`src/rtl/chipset_bus_controller.sv`:
```
// chipset_bus_controller
// Bus-cycle controller sitting between the 8088 bus-control signals and the
// chipset top level. It stretches CPU bus cycles with programmable wait states
// (separate counts for memory and I/O cycles) and arbitrates NUM_MASTERS bus
// requesters onto the CPU HOLD/HLDA handshake with round-robin priority.
// All state advances only on cpu_clock_posedge strobes.
//
// Ports:
//   clock              system clock
//   reset_n            asynchronous reset, active-low
//   cpu_clock_posedge  one-clock strobe marking a CPU clock rising edge
//   ALE                address latch enable from the CPU
//   IO_OR_M            1 = I/O cycle, 0 = memory cycle
//   RD_N, WR_N         read / write strobes, active-low
//   ext_wait           external wait request, holds RDY low in an active cycle
//   RDY                ready to the CPU
//   HOLD               hold request to the CPU
//   HLDA               hold acknowledge from the CPU
//   bus_req            per-master bus request levels
//   bus_grant          one-hot grant (or zero)
//   wait_active        1 while the wait counter is non-zero
module chipset_bus_controller #(
   parameter int NUM_MASTERS = 2,
   parameter int WAIT_WIDTH  = 4,
   parameter int MEM_WAIT    = 1,
   parameter int IO_WAIT     = 4
) (
   input  logic                   clock,
   input  logic                   reset_n,
   input  logic                   cpu_clock_posedge,
   input  logic                   ALE,
   input  logic                   IO_OR_M,
   input  logic                   RD_N,
   input  logic                   WR_N,
   input  logic                   ext_wait,
   output logic                   RDY,
   output logic                   HOLD,
   input  logic                   HLDA,
   input  logic [NUM_MASTERS-1:0] bus_req,
   output logic [NUM_MASTERS-1:0] bus_grant,
   output logic                   wait_active
);

   localparam int PTR_W = (NUM_MASTERS > 1) ? $clog2(NUM_MASTERS) : 1;

   localparam logic [WAIT_WIDTH-1:0] MEM_WAIT_VAL = WAIT_WIDTH'(MEM_WAIT);
   localparam logic [WAIT_WIDTH-1:0] IO_WAIT_VAL  = WAIT_WIDTH'(IO_WAIT);
   localparam logic [PTR_W-1:0]      LAST_MASTER  = PTR_W'(NUM_MASTERS - 1);

   localparam logic [1:0] ST_IDLE    = 2'd0;
   localparam logic [1:0] ST_REQ     = 2'd1;
   localparam logic [1:0] ST_GRANT   = 2'd2;
   localparam logic [1:0] ST_RELEASE = 2'd3;

   logic [WAIT_WIDTH-1:0] wait_count;
   logic                  io_lat;
   logic                  cycle_armed;
   logic                  strobe_active;
   logic                  load_cycle;
   logic [WAIT_WIDTH-1:0] load_value;

   logic [1:0]       state;
   logic [PTR_W-1:0] rr_ptr;
   logic [PTR_W-1:0] winner;
   logic [PTR_W-1:0] rr_winner;
   logic             rr_found;
   logic [PTR_W-1:0] next_ptr;

   // A bus cycle is only counted once: the first strobe after ALE that sees
   // a read or write strobe loads the counter and disarms the cycle.
   assign strobe_active = !RD_N || !WR_N;
   assign load_cycle    = cycle_armed && strobe_active;
   assign load_value    = io_lat ? IO_WAIT_VAL : MEM_WAIT_VAL;

   // RDY is combinational so the drop is visible in the same strobe that
   // loads a non-zero count, and an external wait acts without latency.
   assign RDY         = (wait_count == '0) && !(ext_wait && strobe_active);
   assign wait_active = (wait_count != '0);

   // Wait-state path: latch the cycle type on ALE, load on the first
   // read/write strobe, then count down to zero and stop there. An ALE
   // during a count only re-latches the cycle type.
   always_ff @(posedge clock or negedge reset_n) begin
      if (!reset_n) begin
         wait_count  <= '0;
         io_lat      <= 1'b0;
         cycle_armed <= 1'b0;
      end else if (cpu_clock_posedge) begin
         if (ALE) begin
            io_lat      <= IO_OR_M;
            cycle_armed <= 1'b1;
         end else if (load_cycle) begin
            cycle_armed <= 1'b0;
         end
         if (load_cycle) begin
            wait_count <= load_value;
         end else if (wait_count != '0) begin
            wait_count <= wait_count - 1'b1;
         end
      end
   end

   // Round-robin search: first requesting master at or above the pointer,
   // wrapping from the top index back to 0.
   always_comb begin
      int unsigned idx;
      rr_found  = 1'b0;
      rr_winner = '0;
      idx       = 0;
      for (int i = 0; i < NUM_MASTERS; i++) begin
         idx = int'(rr_ptr) + i;
         if (idx >= NUM_MASTERS) begin
            idx = idx - NUM_MASTERS;
         end
         if (!rr_found && bus_req[idx]) begin
            rr_found  = 1'b1;
            rr_winner = PTR_W'(idx);
         end
      end
   end

   assign next_ptr = (winner == LAST_MASTER) ? '0 : winner + 1'b1;

   // Arbiter FSM. The winner is frozen on leaving IDLE so later requests
   // cannot steal the grant. A request withdrawn before HLDA still waits
   // for HLDA (the CPU has already been asked), then releases without a
   // grant and without moving the pointer.
   always_ff @(posedge clock or negedge reset_n) begin
      if (!reset_n) begin
         state  <= ST_IDLE;
         rr_ptr <= '0;
         winner <= '0;
      end else if (cpu_clock_posedge) begin
         case (state)
            ST_IDLE: begin
               if (rr_found) begin
                  winner <= rr_winner;
                  state  <= ST_REQ;
               end
            end
            ST_REQ: begin
               if (HLDA) begin
                  state <= bus_req[winner] ? ST_GRANT : ST_RELEASE;
               end
            end
            ST_GRANT: begin
               if (!bus_req[winner]) begin
                  rr_ptr <= next_ptr;
                  state  <= ST_RELEASE;
               end
            end
            default: begin
               if (!HLDA) begin
                  state <= ST_IDLE;
               end
            end
         endcase
      end
   end

   assign HOLD = (state == ST_REQ) || (state == ST_GRANT);

   // Grant decode is combinational from state so reset clears it at once.
   always_comb begin
      bus_grant = '0;
      if (state == ST_GRANT) begin
         bus_grant[winner] = 1'b1;
      end
   end

endmodule
```
`config.mk`:
```
export PLATFORM = ihp-sg13g2
export DESIGN_NAME = chipset_bus_controller
export DESIGN_NICKNAME = d
export VERILOG_FILES = /design/src/rtl/chipset_bus_controller.sv
export SDC_FILE = /design/constraint.sdc
export NUM_CORES = 1
export LEC_CHECK = 0
export ABC_CLOCK_PERIOD_IN_PS = 1000
export BUFFER_PORTS_ARGS = -buffer_cell sg13g2_buf_2
export CORE_AREA = 20 20 83 86
export DETAILED_ROUTE_END_ITERATION = 12
export DIE_AREA = 0 0 103 106
export PLACE_DENSITY_LB_ADDON = 0.1
export SETUP_SLACK_MARGIN = 0.2
export SLEW_MARGIN = 0
export SYNTH_ARGS = -nofsm -noshare
export SYNTH_HDL_FRONTEND = slang
export SYNTH_SLANG_ARGS = --single-unit
```
`constraint.sdc`:
```
create_clock -name clock -period 1 [get_ports clock]
set_input_delay 0.2 -clock clock [delete_from_list [all_inputs] [get_ports clock]]
set_output_delay 0.2 -clock clock [all_outputs]
set_load 0.01 [all_outputs]
```
==> impl_metrics.csv, run 1 <==
group,metric,value,unit
run_status,status,"finished, final reports clean",
logic_synthesis,synth_area_per_cell,16.6,sq um
setup_path,reg2reg_depth,8,
global_routing,grt_max_degree,9,
clock_network,cts_tree,"built",
clock_network,clock_path_buffers,2,
floorplanning,fp.dieW,103,um
setup_path,critPathKind,"register to output pin",
flow_run,drv_cap,0,
floorplanning,rows,16,
global_routing,top_usage_layer,"Metal2",
floorplanning,dieArea,10900,sq um
final_layout,syn2layout_area_growth,36.3,%
logic_synthesis,synth_cell_types,23,
min_path,hold_path.class,"input pin to asynchronous set/reset pin",
floorplanning,initial_core_util,0.281,
final_layout,drive_above_1_share,0.455,
pwr,p_switching,476,uW
pwr,total_power,1.68,mW
final_layout,fin_nets,112,
drt,wire_per_inst,23.1,um
drt,drc,0,
logic_synthesis,syn_area,1060,sq um
pwr,ir_worst_vdd,6.45,mV
final_layout,multiInputGateArea,515,sq um
clock_network,h-tree-depth,1,
placement,dp_hpwl,1.55,mm
drt,vias,569,
final_layout,n_fill_cell,257,
setup_path,required,0.80,ns
setup_path,cp.arrival,0.72,ns
logic_synthesis,synth_nets,75,
logic_synthesis,synth_cells,64,
final_layout,regArea,503,sq um
clock_network,cts-root-buf,"buf_2",
clock_network,cts_buffers,3,
global_routing,grt_remaining_overflow,0,
pwr,internal-power,1.21,mW
placement,postPlaceCellArea,1190,sq um
floorplanning,nWellTaps,0,
timing,maxSlewViolCount,0,
drt,drt-total-wl,2.29,mm
timing,slew_headroom,0.946,
global_routing,grt_pass1_wl,3.56,mm
setup_path,cp_max_fo,3,
setup_path,reg2reg_from,"wait_count[2]",
logic_synthesis,yosys_warnings,1,
final_layout,antenna_cells,0,
global_routing,first_global_vias,592,
pwr,seqPwrFrac,0.479,
timing,hold_violations,0,
pwr,clock_power_share,0.087,
pwr,power_density,1170,nW/um^2
global_routing,gr-usage-metal4,0,
clock_network,cts_num_sinks,10,
setup_path,critPathCapture,"wait_active",
placement,place_congestion,0.474,
timing,final.setup.tns,0,ns
pwr,comb_power_share,0.434,
setup_path,r2r_slack,0.09,ns
timing,finalSetupViolations,0,
logic_synthesis,ys_ff_latch,10,
timing,drv_fanout,0,
global_routing,grtUsagemetal2,0.0754,
drt,drtIter0Drc,25,
floorplanning,io-pin-count,16,
floorplanning,die_h,106,um
drt,ant_nets,0,
clock_network,clk_pin_slew_worst_paths,0.06,ns
drt,via_per_inst,5.75,
logic_synthesis,synth-seq-area-share,0.462,
floorplanning,core,3770,sq um
timing,fmax,1.09,GHz
timing,rsz0062_at_grt,"yes",
setup_path,cp-startpoint,"wait_count[2]",
setup_path,end_kind,"output pin",
timing,skew,0.00141,ns
global_routing,use_metal3,0.0504,
drt,first_pass_iters,4,
pwr,p_leak,152,nW
clock_network,clk_latency,0.16,ns
timing,fin_crit_sh,0.919,
clock_network,hold_buffers,0,
timing,tightest_slew,0.136,ns
global_routing,antenna_found_initial,0,
setup_path,start_kind,"register",
timing,fin_crit,0.919,ns
final_layout,stdcell_area,1440,sq um
placement,io_buffers,15,
global_routing,grtUsageTotal,0.0305,
pwr,p_sw_frac,0.283,
setup_path,rr_endpoint,"wait_count[0]",
[stage by stage]
step           setup slack (ns)  hold WS [ns]   util  std cells
6_report                 0.0812         0.208  0.383         99
2_1_floorplan             0.236         0.264      -         64
3_3_place_gp              0.153         0.283  0.315         80
3_5_place_dp              0.165         0.279  0.315         80
5_1_grt                  0.0135         0.192  0.383         99
4_1_cts                  0.0733         0.203  0.364         96
[registers in the layout (all words and copies together), names as in the netlist]
signal	cells
cycle_armed	1
io_lat	1
rr_ptr	1
state	2
wait_count	4
winner	1
[cell usage in the layout, fill, tap and decap left out]
cell,Yosys,routed
a21oi_1,5,4
a21oi_2,0,1
a221oi_1,1,1
a22oi_1,2,2
buf_1,0,12
buf_2,0,21
buf_8,0,4
dfrbpq_1,10,3
dfrbpq_2,0,7
inv_1,7,6
inv_4,1,2
mux2_1,4,4
mux2_2,1,1
nand2_1,6,5
nand2_2,2,3
nand2b_2,1,1
nand3_1,1,1
nand4_1,4,4
nor2_1,3,3
nor2b_1,1,1
nor3_2,2,4
nor4_2,1,1
o21ai_1,5,5
or2_1,1,1
or3_1,1,1
xor2_1,1,1
[cell type report]
cell class,instances,share of cell area
Inverter,8,0.0377
Clock buffer,3,0.0188
Timing Repair Buffer,34,0.239
Multi-Input combinational cell,44,0.357
Sequential cell,10,0.348
[synthesized netlist by cell type]
master | n | area, sq um
a21oi_1 | 5 | 45.4
a221oi_1 | 1 | 14.5
a22oi_1 | 2 | 21.7
buf_4 | 2 | 29.0
dfrbpq_1 | 10 | 490
inv_1 | 7 | 38.1
inv_4 | 1 | 10.9
mux2_1 | 4 | 72.6
mux2_2 | 1 | 20.0
nand2_1 | 6 | 43.5
nand2_2 | 2 | 21.8
nand2b_2 | 1 | 14.5
nand3_1 | 1 | 9.07
nand4_1 | 4 | 43.5
nor2_1 | 3 | 21.8
nor2b_1 | 1 | 9.07
nor3_1 | 2 | 18.1
nor3_2 | 2 | 32.7
nor4_2 | 1 | 21.8
o21ai_1 | 5 | 45.4
or2_1 | 1 | 9.07
or3_1 | 1 | 12.7
xor2_1 | 1 | 14.5
[kinds of logic (layout without fill, tap and decap cells)]
logic type,after synthesis,after routing,synth area share
AO/OA/AOI/OAI,13,13,0.120
multiplexers,5,5,0.0873
XOR/XNOR,1,1,0.0137
AND/OR/NAND/NOR,25,25,0.243
buffers and inverters,10,45,0.0736
flip-flops,10,10,0.462
[routing by layer]
layer / routed length [um] / up-vias / share of wire
Metal5: 0 / - / 0
Metal4: 42 / 0 / 0.018
Metal3: 987 / 8 / 0.43
Metal2: 1260 / 257 / 0.55
Metal1: - / 304 / -
[power by group through the flow]
| stage | Sequential [mW] | Combinational, mW | Clock [mW] |
|---|---|---|---|
| floorplan | 0.767 | 0.308 | 0 |
| global placement | 0.802 | 0.417 | 0 |
| detailed placement | 0.798 | 0.416 | 0 |
| CTS | 0.791 | 0.628 | 0.154 |
| global route | 0.813 | 0.797 | 0.172 |
| finish | 0.806 | 0.730 | 0.147 |
[timing repair]
action,in CTS,in global routing
setup endpoints to repair,7,11
pin swaps,2,7
gates resized for setup,13,9
setup buffers,13,3
[worst min-delay path by stage]
| stage | from | to | slack (ns) |
|---|---|---|---|
| floorplan | wait_count[3] | wait_count[3] | 0.26 |
| global placement | wait_count[3] | wait_count[3] | 0.28 |
| detailed placement | wait_count[3] | wait_count[3] | 0.28 |
| CTS | reset_n | winner | 0.20 |
| global route | reset_n | winner | 0.19 |
| finish | reset_n | winner | 0.21 |
[worst max-delay path, cell delays in order, from the launching register on]
cell	delay [ns]
dfrbpq_2	0.20
nor3_2	0.11
nand2b_2	0.08
buf_1	0.08
buf_2	0.08
(Power assumes the default switching activity.)
==> inputs of run 2 (changes only) <==
--- a/config.mk
+++ b/config.mk
@@ -7,12 +7,11 @@
 export LEC_CHECK = 0
 export ABC_CLOCK_PERIOD_IN_PS = 1000
 export BUFFER_PORTS_ARGS = -buffer_cell sg13g2_buf_2
-export CORE_AREA = 20 20 83 86
+export CORE_AREA = 22 22 85 88
 export DETAILED_ROUTE_END_ITERATION = 12
-export DIE_AREA = 0 0 103 106
+export DIE_AREA = 0 0 107 110
 export PLACE_DENSITY_LB_ADDON = 0.1
 export SETUP_SLACK_MARGIN = 0.2
-export SLEW_MARGIN = 0
 export SYNTH_ARGS = -nofsm -noshare
 export SYNTH_HDL_FRONTEND = slang
 export SYNTH_SLANG_ARGS = --single-unit
==> impl_metrics.csv, run 2 (same netlist as run 1, synthesis figures left out) <==
group,metric,value,unit
timing,whs,0.236,ns
setup_path,required,0.80,ns
timing,finalSetupViolations,0,
clock_network,clock_path_buffers,2,
placement,place_congestion,0.466,
final_layout,fin_nets,118,
global_routing,antenna_found_initial,0,
timing,fin_crit_sh,0.919,
drt,ant_nets,0,
timing,slew_headroom,0.956,
final_layout,antenna_cells,0,
setup_path,critPathTopFamily,"flip-flops",
setup_path,cp_slowest_cell,"dfrbpq_2",
setup_path,critPathKind,"register to output pin",
run_status,status,"finished, final reports clean",
final_layout,syn2layout_area_growth,37.8,%
pwr,comb_power_share,0.432,
pwr,power_density,1120,nW/um^2
setup_path,end_kind,"output pin",
floorplanning,io-pin-count,16,
global_routing,grt_max_degree,8,
final_layout,regMostFlops,"wait_count",
min_path,hold_path.class,"input pin to register",
drt,drc,0,
pwr,internal-power,1.17,mW
timing,hold_violations,0,
clock_network,clk_latency,0.16,ns
final_layout,drive_above_1_share,0.410,
pwr,p_leak,164,nW
drt,drtIter0Drc,30,
floorplanning,nWellTaps,0,
pwr,clock_power_share,0.084,
clock_network,cts_tree,"built",
pwr,p_switching,457,uW
drt,drt-total-wl,2.23,mm
timing,fin_crit,0.919,ns
setup_path,start_kind,"register",
global_routing,grt_remaining_overflow,0,
clock_network,clk_pin_slew_worst_paths,0.06,ns
clock_network,h-tree-depth,1,
global_routing,first_global_vias,562,
drt,vias,562,
timing,final.setup.tns,0,ns
min_path,min-delay-start,"IO_OR_M",
drt,wire_per_inst,21.2,um
drt,first_pass_iters,4,
floorplanning,die_h,110,um
floorplanning,dieArea,11800,sq um
drt,via_per_inst,5.35,
global_routing,grt_pass1_wl,3.33,mm
final_layout,largestRegisters,"wait_count: 4 flops, state: 2 flops",
setup_path,path_buf_inv,2,
pwr,ir_worst_vdd,5.94,mV
setup_path,slowest_delay,0.20,ns
clock_network,cts_buffers,3,
clock_network,hold_buffers,0,
setup_path,cp.arrival,0.72,ns
timing,maxSlewViolCount,0,
final_layout,n_fill_cell,287,
timing,rsz0062_at_grt,"yes",
floorplanning,fp.dieW,107,um
setup_path,cp-startpoint,"wait_count[0]",
timing,drv_fanout,0,
final_layout,layout_common_cells,"20 x buf_2, 20 x buf_1, 6 x dfrbpq_2",
global_routing,grtUsageTotal,0.0269,
pwr,seqPwrFrac,0.484,
setup_path,path_cells,"nor3_2 > nand2b_2 > buf_4 > buf_8",
setup_path,cp_max_fo,3,
final_layout,largest_reg_flops,4,
placement,io_buffers,15,
timing,skew,0.00195,ns
timing,tightest_slew,0.111,ns
setup_path,reg2reg_from,"wait_count[0]",
floorplanning,rows,17,
floorplanning,core,4040,sq um
flow_run,drv_cap,0,
clock_network,cts-root-buf,"buf_2",
clock_network,cts_num_sinks,10,
timing,fmax,1.09,GHz
floorplanning,initial_core_util,0.262,
pwr,p_sw_frac,0.280,
placement,dp_hpwl,1.62,mm
run 2: power by group through the flow:
stage                     Clock (mW)  Sequential, mW  Combinational, mW
final                          0.137           0.788              0.705
after global routing           0.158           0.800              0.772
after CTS                      0.144           0.798              0.593
after detailed placement           0           0.794              0.427
after global placement             0           0.796              0.431
after floorplan                    0           0.767              0.308
run 2: area by class of cell:
cell class | count | area, sq um | area share
Inverter | 8 | 56.2 | 0.0385
Multi-Input combinational cell | 44 | 515 | 0.353
Clock buffer | 3 | 27.2 | 0.0186
Sequential cell | 10 | 501 | 0.343
Timing Repair Buffer | 40 | 361 | 0.247
run 2: worst reg2reg max path, stage delays in order (launching register included):
cell      delay [ns]
dfrbpq_2        0.20
nor3_2          0.11
buf_1           0.09
buf_2           0.07
nand2_2         0.04
mux2_1          0.12
o21ai_1         0.09
run 2: path summary, 6_finish.rpt:
check,to,slack (ns),depth (start not counted)
hold reg to reg,wait_count[3],0.31,1
setup reg to reg,wait_count[2],0.14,6
hold / removal,io_lat,0.24,2
setup / recovery,wait_active,0.08,4
max in group asynchronous,rr_ptr,0.54,2
min in group asynchronous,state[1],0.28,1
run 2: per-stage QoR:
step | cell area (sq um) | setup slack, ns | instances | utilization | total power, mW
4_1_cts | 1360 | 0.0896 | 95 | 0.336 | 1.53
3_5_place_dp | 1190 | 0.161 | 80 | 0.294 | 1.22
5_1_grt | 1460 | 0.0203 | 105 | 0.361 | 1.73
6_report | 1460 | 0.0814 | 105 | 0.361 | 1.63
2_1_floorplan | 1060 | 0.236 | 64 | - | 1.07
3_3_place_gp | 1190 | 0.154 | 80 | 0.294 | 1.23
run 2: repair_timing:
| action | 4_1_cts | 5_1_grt |
|---|---|---|
| gates resized for setup | 15 | 4 |
| setup buffers | 12 | 10 |
| cloned | 0 | 0 |
| pin swaps | 2 | 4 |
| endpoints found under the setup margin | 7 | 9 |
run 2: per-layer routing:
metal	vias up	routed length (um)	GRT usage
Metal5	-	0	0
Metal1	316	-	-
Metal2	242	1400	0.0731
Metal3	4	815	0.0382
Metal4	0	14	0
==> inputs of run 3 (changes only) <==
--- a/config.mk
+++ b/config.mk
@@ -7,9 +7,9 @@
 export LEC_CHECK = 0
 export ABC_CLOCK_PERIOD_IN_PS = 1000
 export BUFFER_PORTS_ARGS = -buffer_cell sg13g2_buf_2
-export CORE_AREA = 22 22 85 88
+export CORE_AREA = 30 30 93 96
 export DETAILED_ROUTE_END_ITERATION = 12
-export DIE_AREA = 0 0 107 110
+export DIE_AREA = 0 0 123 126
 export PLACE_DENSITY_LB_ADDON = 0.1
 export SETUP_SLACK_MARGIN = 0.2
 export SYNTH_ARGS = -nofsm -noshare
==> impl_metrics.csv, run 3 (same netlist as run 1, synthesis figures left out) <==
group,metric,value,unit
setup_path,path_cells,"nor3_2 > nand2b_2 > buf_1 > buf_1 > buf_1 > buf_1 > buf_1 > nand4_1 > o21ai_1",
drt,drt-total-wl,2.41,mm
final_layout,largest_reg_flops,4,
placement,dp_hpwl,1.69,mm
timing,slew_headroom,0.951,
min_path,min-delay-start,"IO_OR_M",
drt,via_per_inst,5.88,
clock_network,clock_path_buffers,2,
timing,drv_fanout,0,
placement,place_congestion,0.485,
setup_path,cp_max_fo,3,
global_routing,first_global_vias,566,
setup_path,required,1.04,ns
floorplanning,fp.dieW,123,um
min_path,hold_path.class,"input pin to register",
floorplanning,die_h,126,um
setup_path,end_kind,"register",
timing,skew,0.00769,ns
floorplanning,core,4010,sq um
global_routing,grt_remaining_overflow,0,
pwr,power_density,1150,nW/um^2
floorplanning,io-pin-count,16,
floorplanning,initial_core_util,0.264,
final_layout,fin_cells,98,
pwr,p_leak,169,nW
clock_network,cts_buffers,3,
timing,fin_crit_sh,0.955,
final_layout,fin_nets,111,
placement,postPlaceCellArea,1190,sq um
drt,ant_nets,0,
timing,hold_violations,0,
clock_network,clk_latency,0.16,ns
global_routing,antenna_found_initial,0,
drt,wire_per_inst,24.6,um
clock_network,hold_buffers,0,
global_routing,grt_max_degree,8,
timing,final.setup.tns,0,ns
clock_network,cts_num_sinks,10,
timing,maxSlewViolCount,0,
timing,fin_crit,0.955,ns
final_layout,antenna_cells,0,
clock_network,h-tree-depth,1,
final_layout,stdcell_area,1400,sq um
setup_path,cpMostUsedCell,"buf_1",
timing,tightest_slew,0.123,ns
clock_network,cts-root-buf,"buf_2",
floorplanning,rows,17,
drt,drtIter0Drc,14,
setup_path,cp-startpoint,"wait_count[1]",
setup_path,reg2reg_from,"wait_count[1]",
placement,dp.cells,80,
setup_path,cp.arrival,0.99,ns
pwr,ir_worst_vdd,13.9,mV
floorplanning,dieArea,15500,sq um
final_layout,syn2layout_area_growth,32.5,%
flow_run,drv_cap,0,
clock_network,clk_pin_slew_worst_paths,0.06,ns
global_routing,grt_pass1_wl,3.64,mm
final_layout,final_common_cell,"buf_2",
setup_path,start_kind,"register",
timing,finalSetupViolations,0,
placement,io_buffers,15,
final_layout,drive_above_1_share,0.408,
setup_path,cp_slowest_cell,"dfrbpq_2",
timing,rsz0062_at_grt,"yes",
final_layout,regMostFlops,"wait_count",
floorplanning,nWellTaps,0,
timing,fmax,1.05,GHz
drt,first_pass_iters,4,
final_layout,largestRegisters,"wait_count: 4 flops, state: 2 flops",
final_layout,layout_common_cells,"20 x buf_2, 13 x buf_1, 6 x inv_1, 6 x dfrbpq_2",
run_status,status,"finished, final reports clean",
drt,drc,0,
setup_path,critPathKind,"register to register",
global_routing,grtUsageTotal,0.0217,
setup_path,slowest_delay,0.20,ns
drt,vias,576,
clock_network,cts_tree,"built",
[run 3: changes by cell type in the layout (fill, tap and decap cells not counted), sizes merged]
cell	delta
buf	-7
[run 3: repair_timing]
action,4_1_cts,5_1_grt
resized for setup,13,5
setup endpoints to repair,6,11
pin swaps,1,1
setup buffers,14,1
[run 3: cell type report]
class | instances | area [sq um]
sequential | 10 | 501
clock buffer | 3 | 27.2
timing repair buffer | 33 | 319
fill | 270 | 2610
inverter | 8 | 54.4
multi-input combinational | 44 | 503
[run 3: worst max-delay path, delay by kind of cell (launching register included)]
kind | cells | cell delay [ns]
buffers and inverters | 5 | 0.35
AOI/OAI and AO/OA | 1 | 0.05
and+or+nand+nor | 3 | 0.25
DFF | 1 | 0.20
[run 3: path summary, 6_finish.rpt]
kind | to | slack [ns] | cells after the start
max | wait_count[1] | 0.04 | 9
min | io_lat | 0.22 | 2
max reg2reg | wait_count[1] | 0.04 | 9
min reg2reg | wait_count[3] | 0.30 | 1
max in group asynchronous | rr_ptr | 0.53 | 2
min in group asynchronous | state[1] | 0.28 | 1
[run 3: where the power goes]
group	switching, mW	internal [mW]
Clock	0.0803	0.0597
Sequential	0.0716	0.718
Combinational	0.303	0.378
[run 3: metal layers]
layer   global-route usage  wire length (um)
Metal5                   0                 0
Metal4                   0                41
Metal3              0.0342              1060
Metal2              0.0553              1310
[run 3: stage by stage]
step           total power [mW]  worst slack [ns]   util  hold WS, ns
3_5_place_dp               1.22             0.152  0.296        0.289
2_1_floorplan              1.07             0.236      -        0.264
6_report                   1.61            0.0448  0.350        0.222
3_3_place_gp               1.23             0.157  0.296        0.287
5_1_grt                    1.70           0.00774  0.350        0.208
4_1_cts                    1.55            0.0864  0.343        0.218
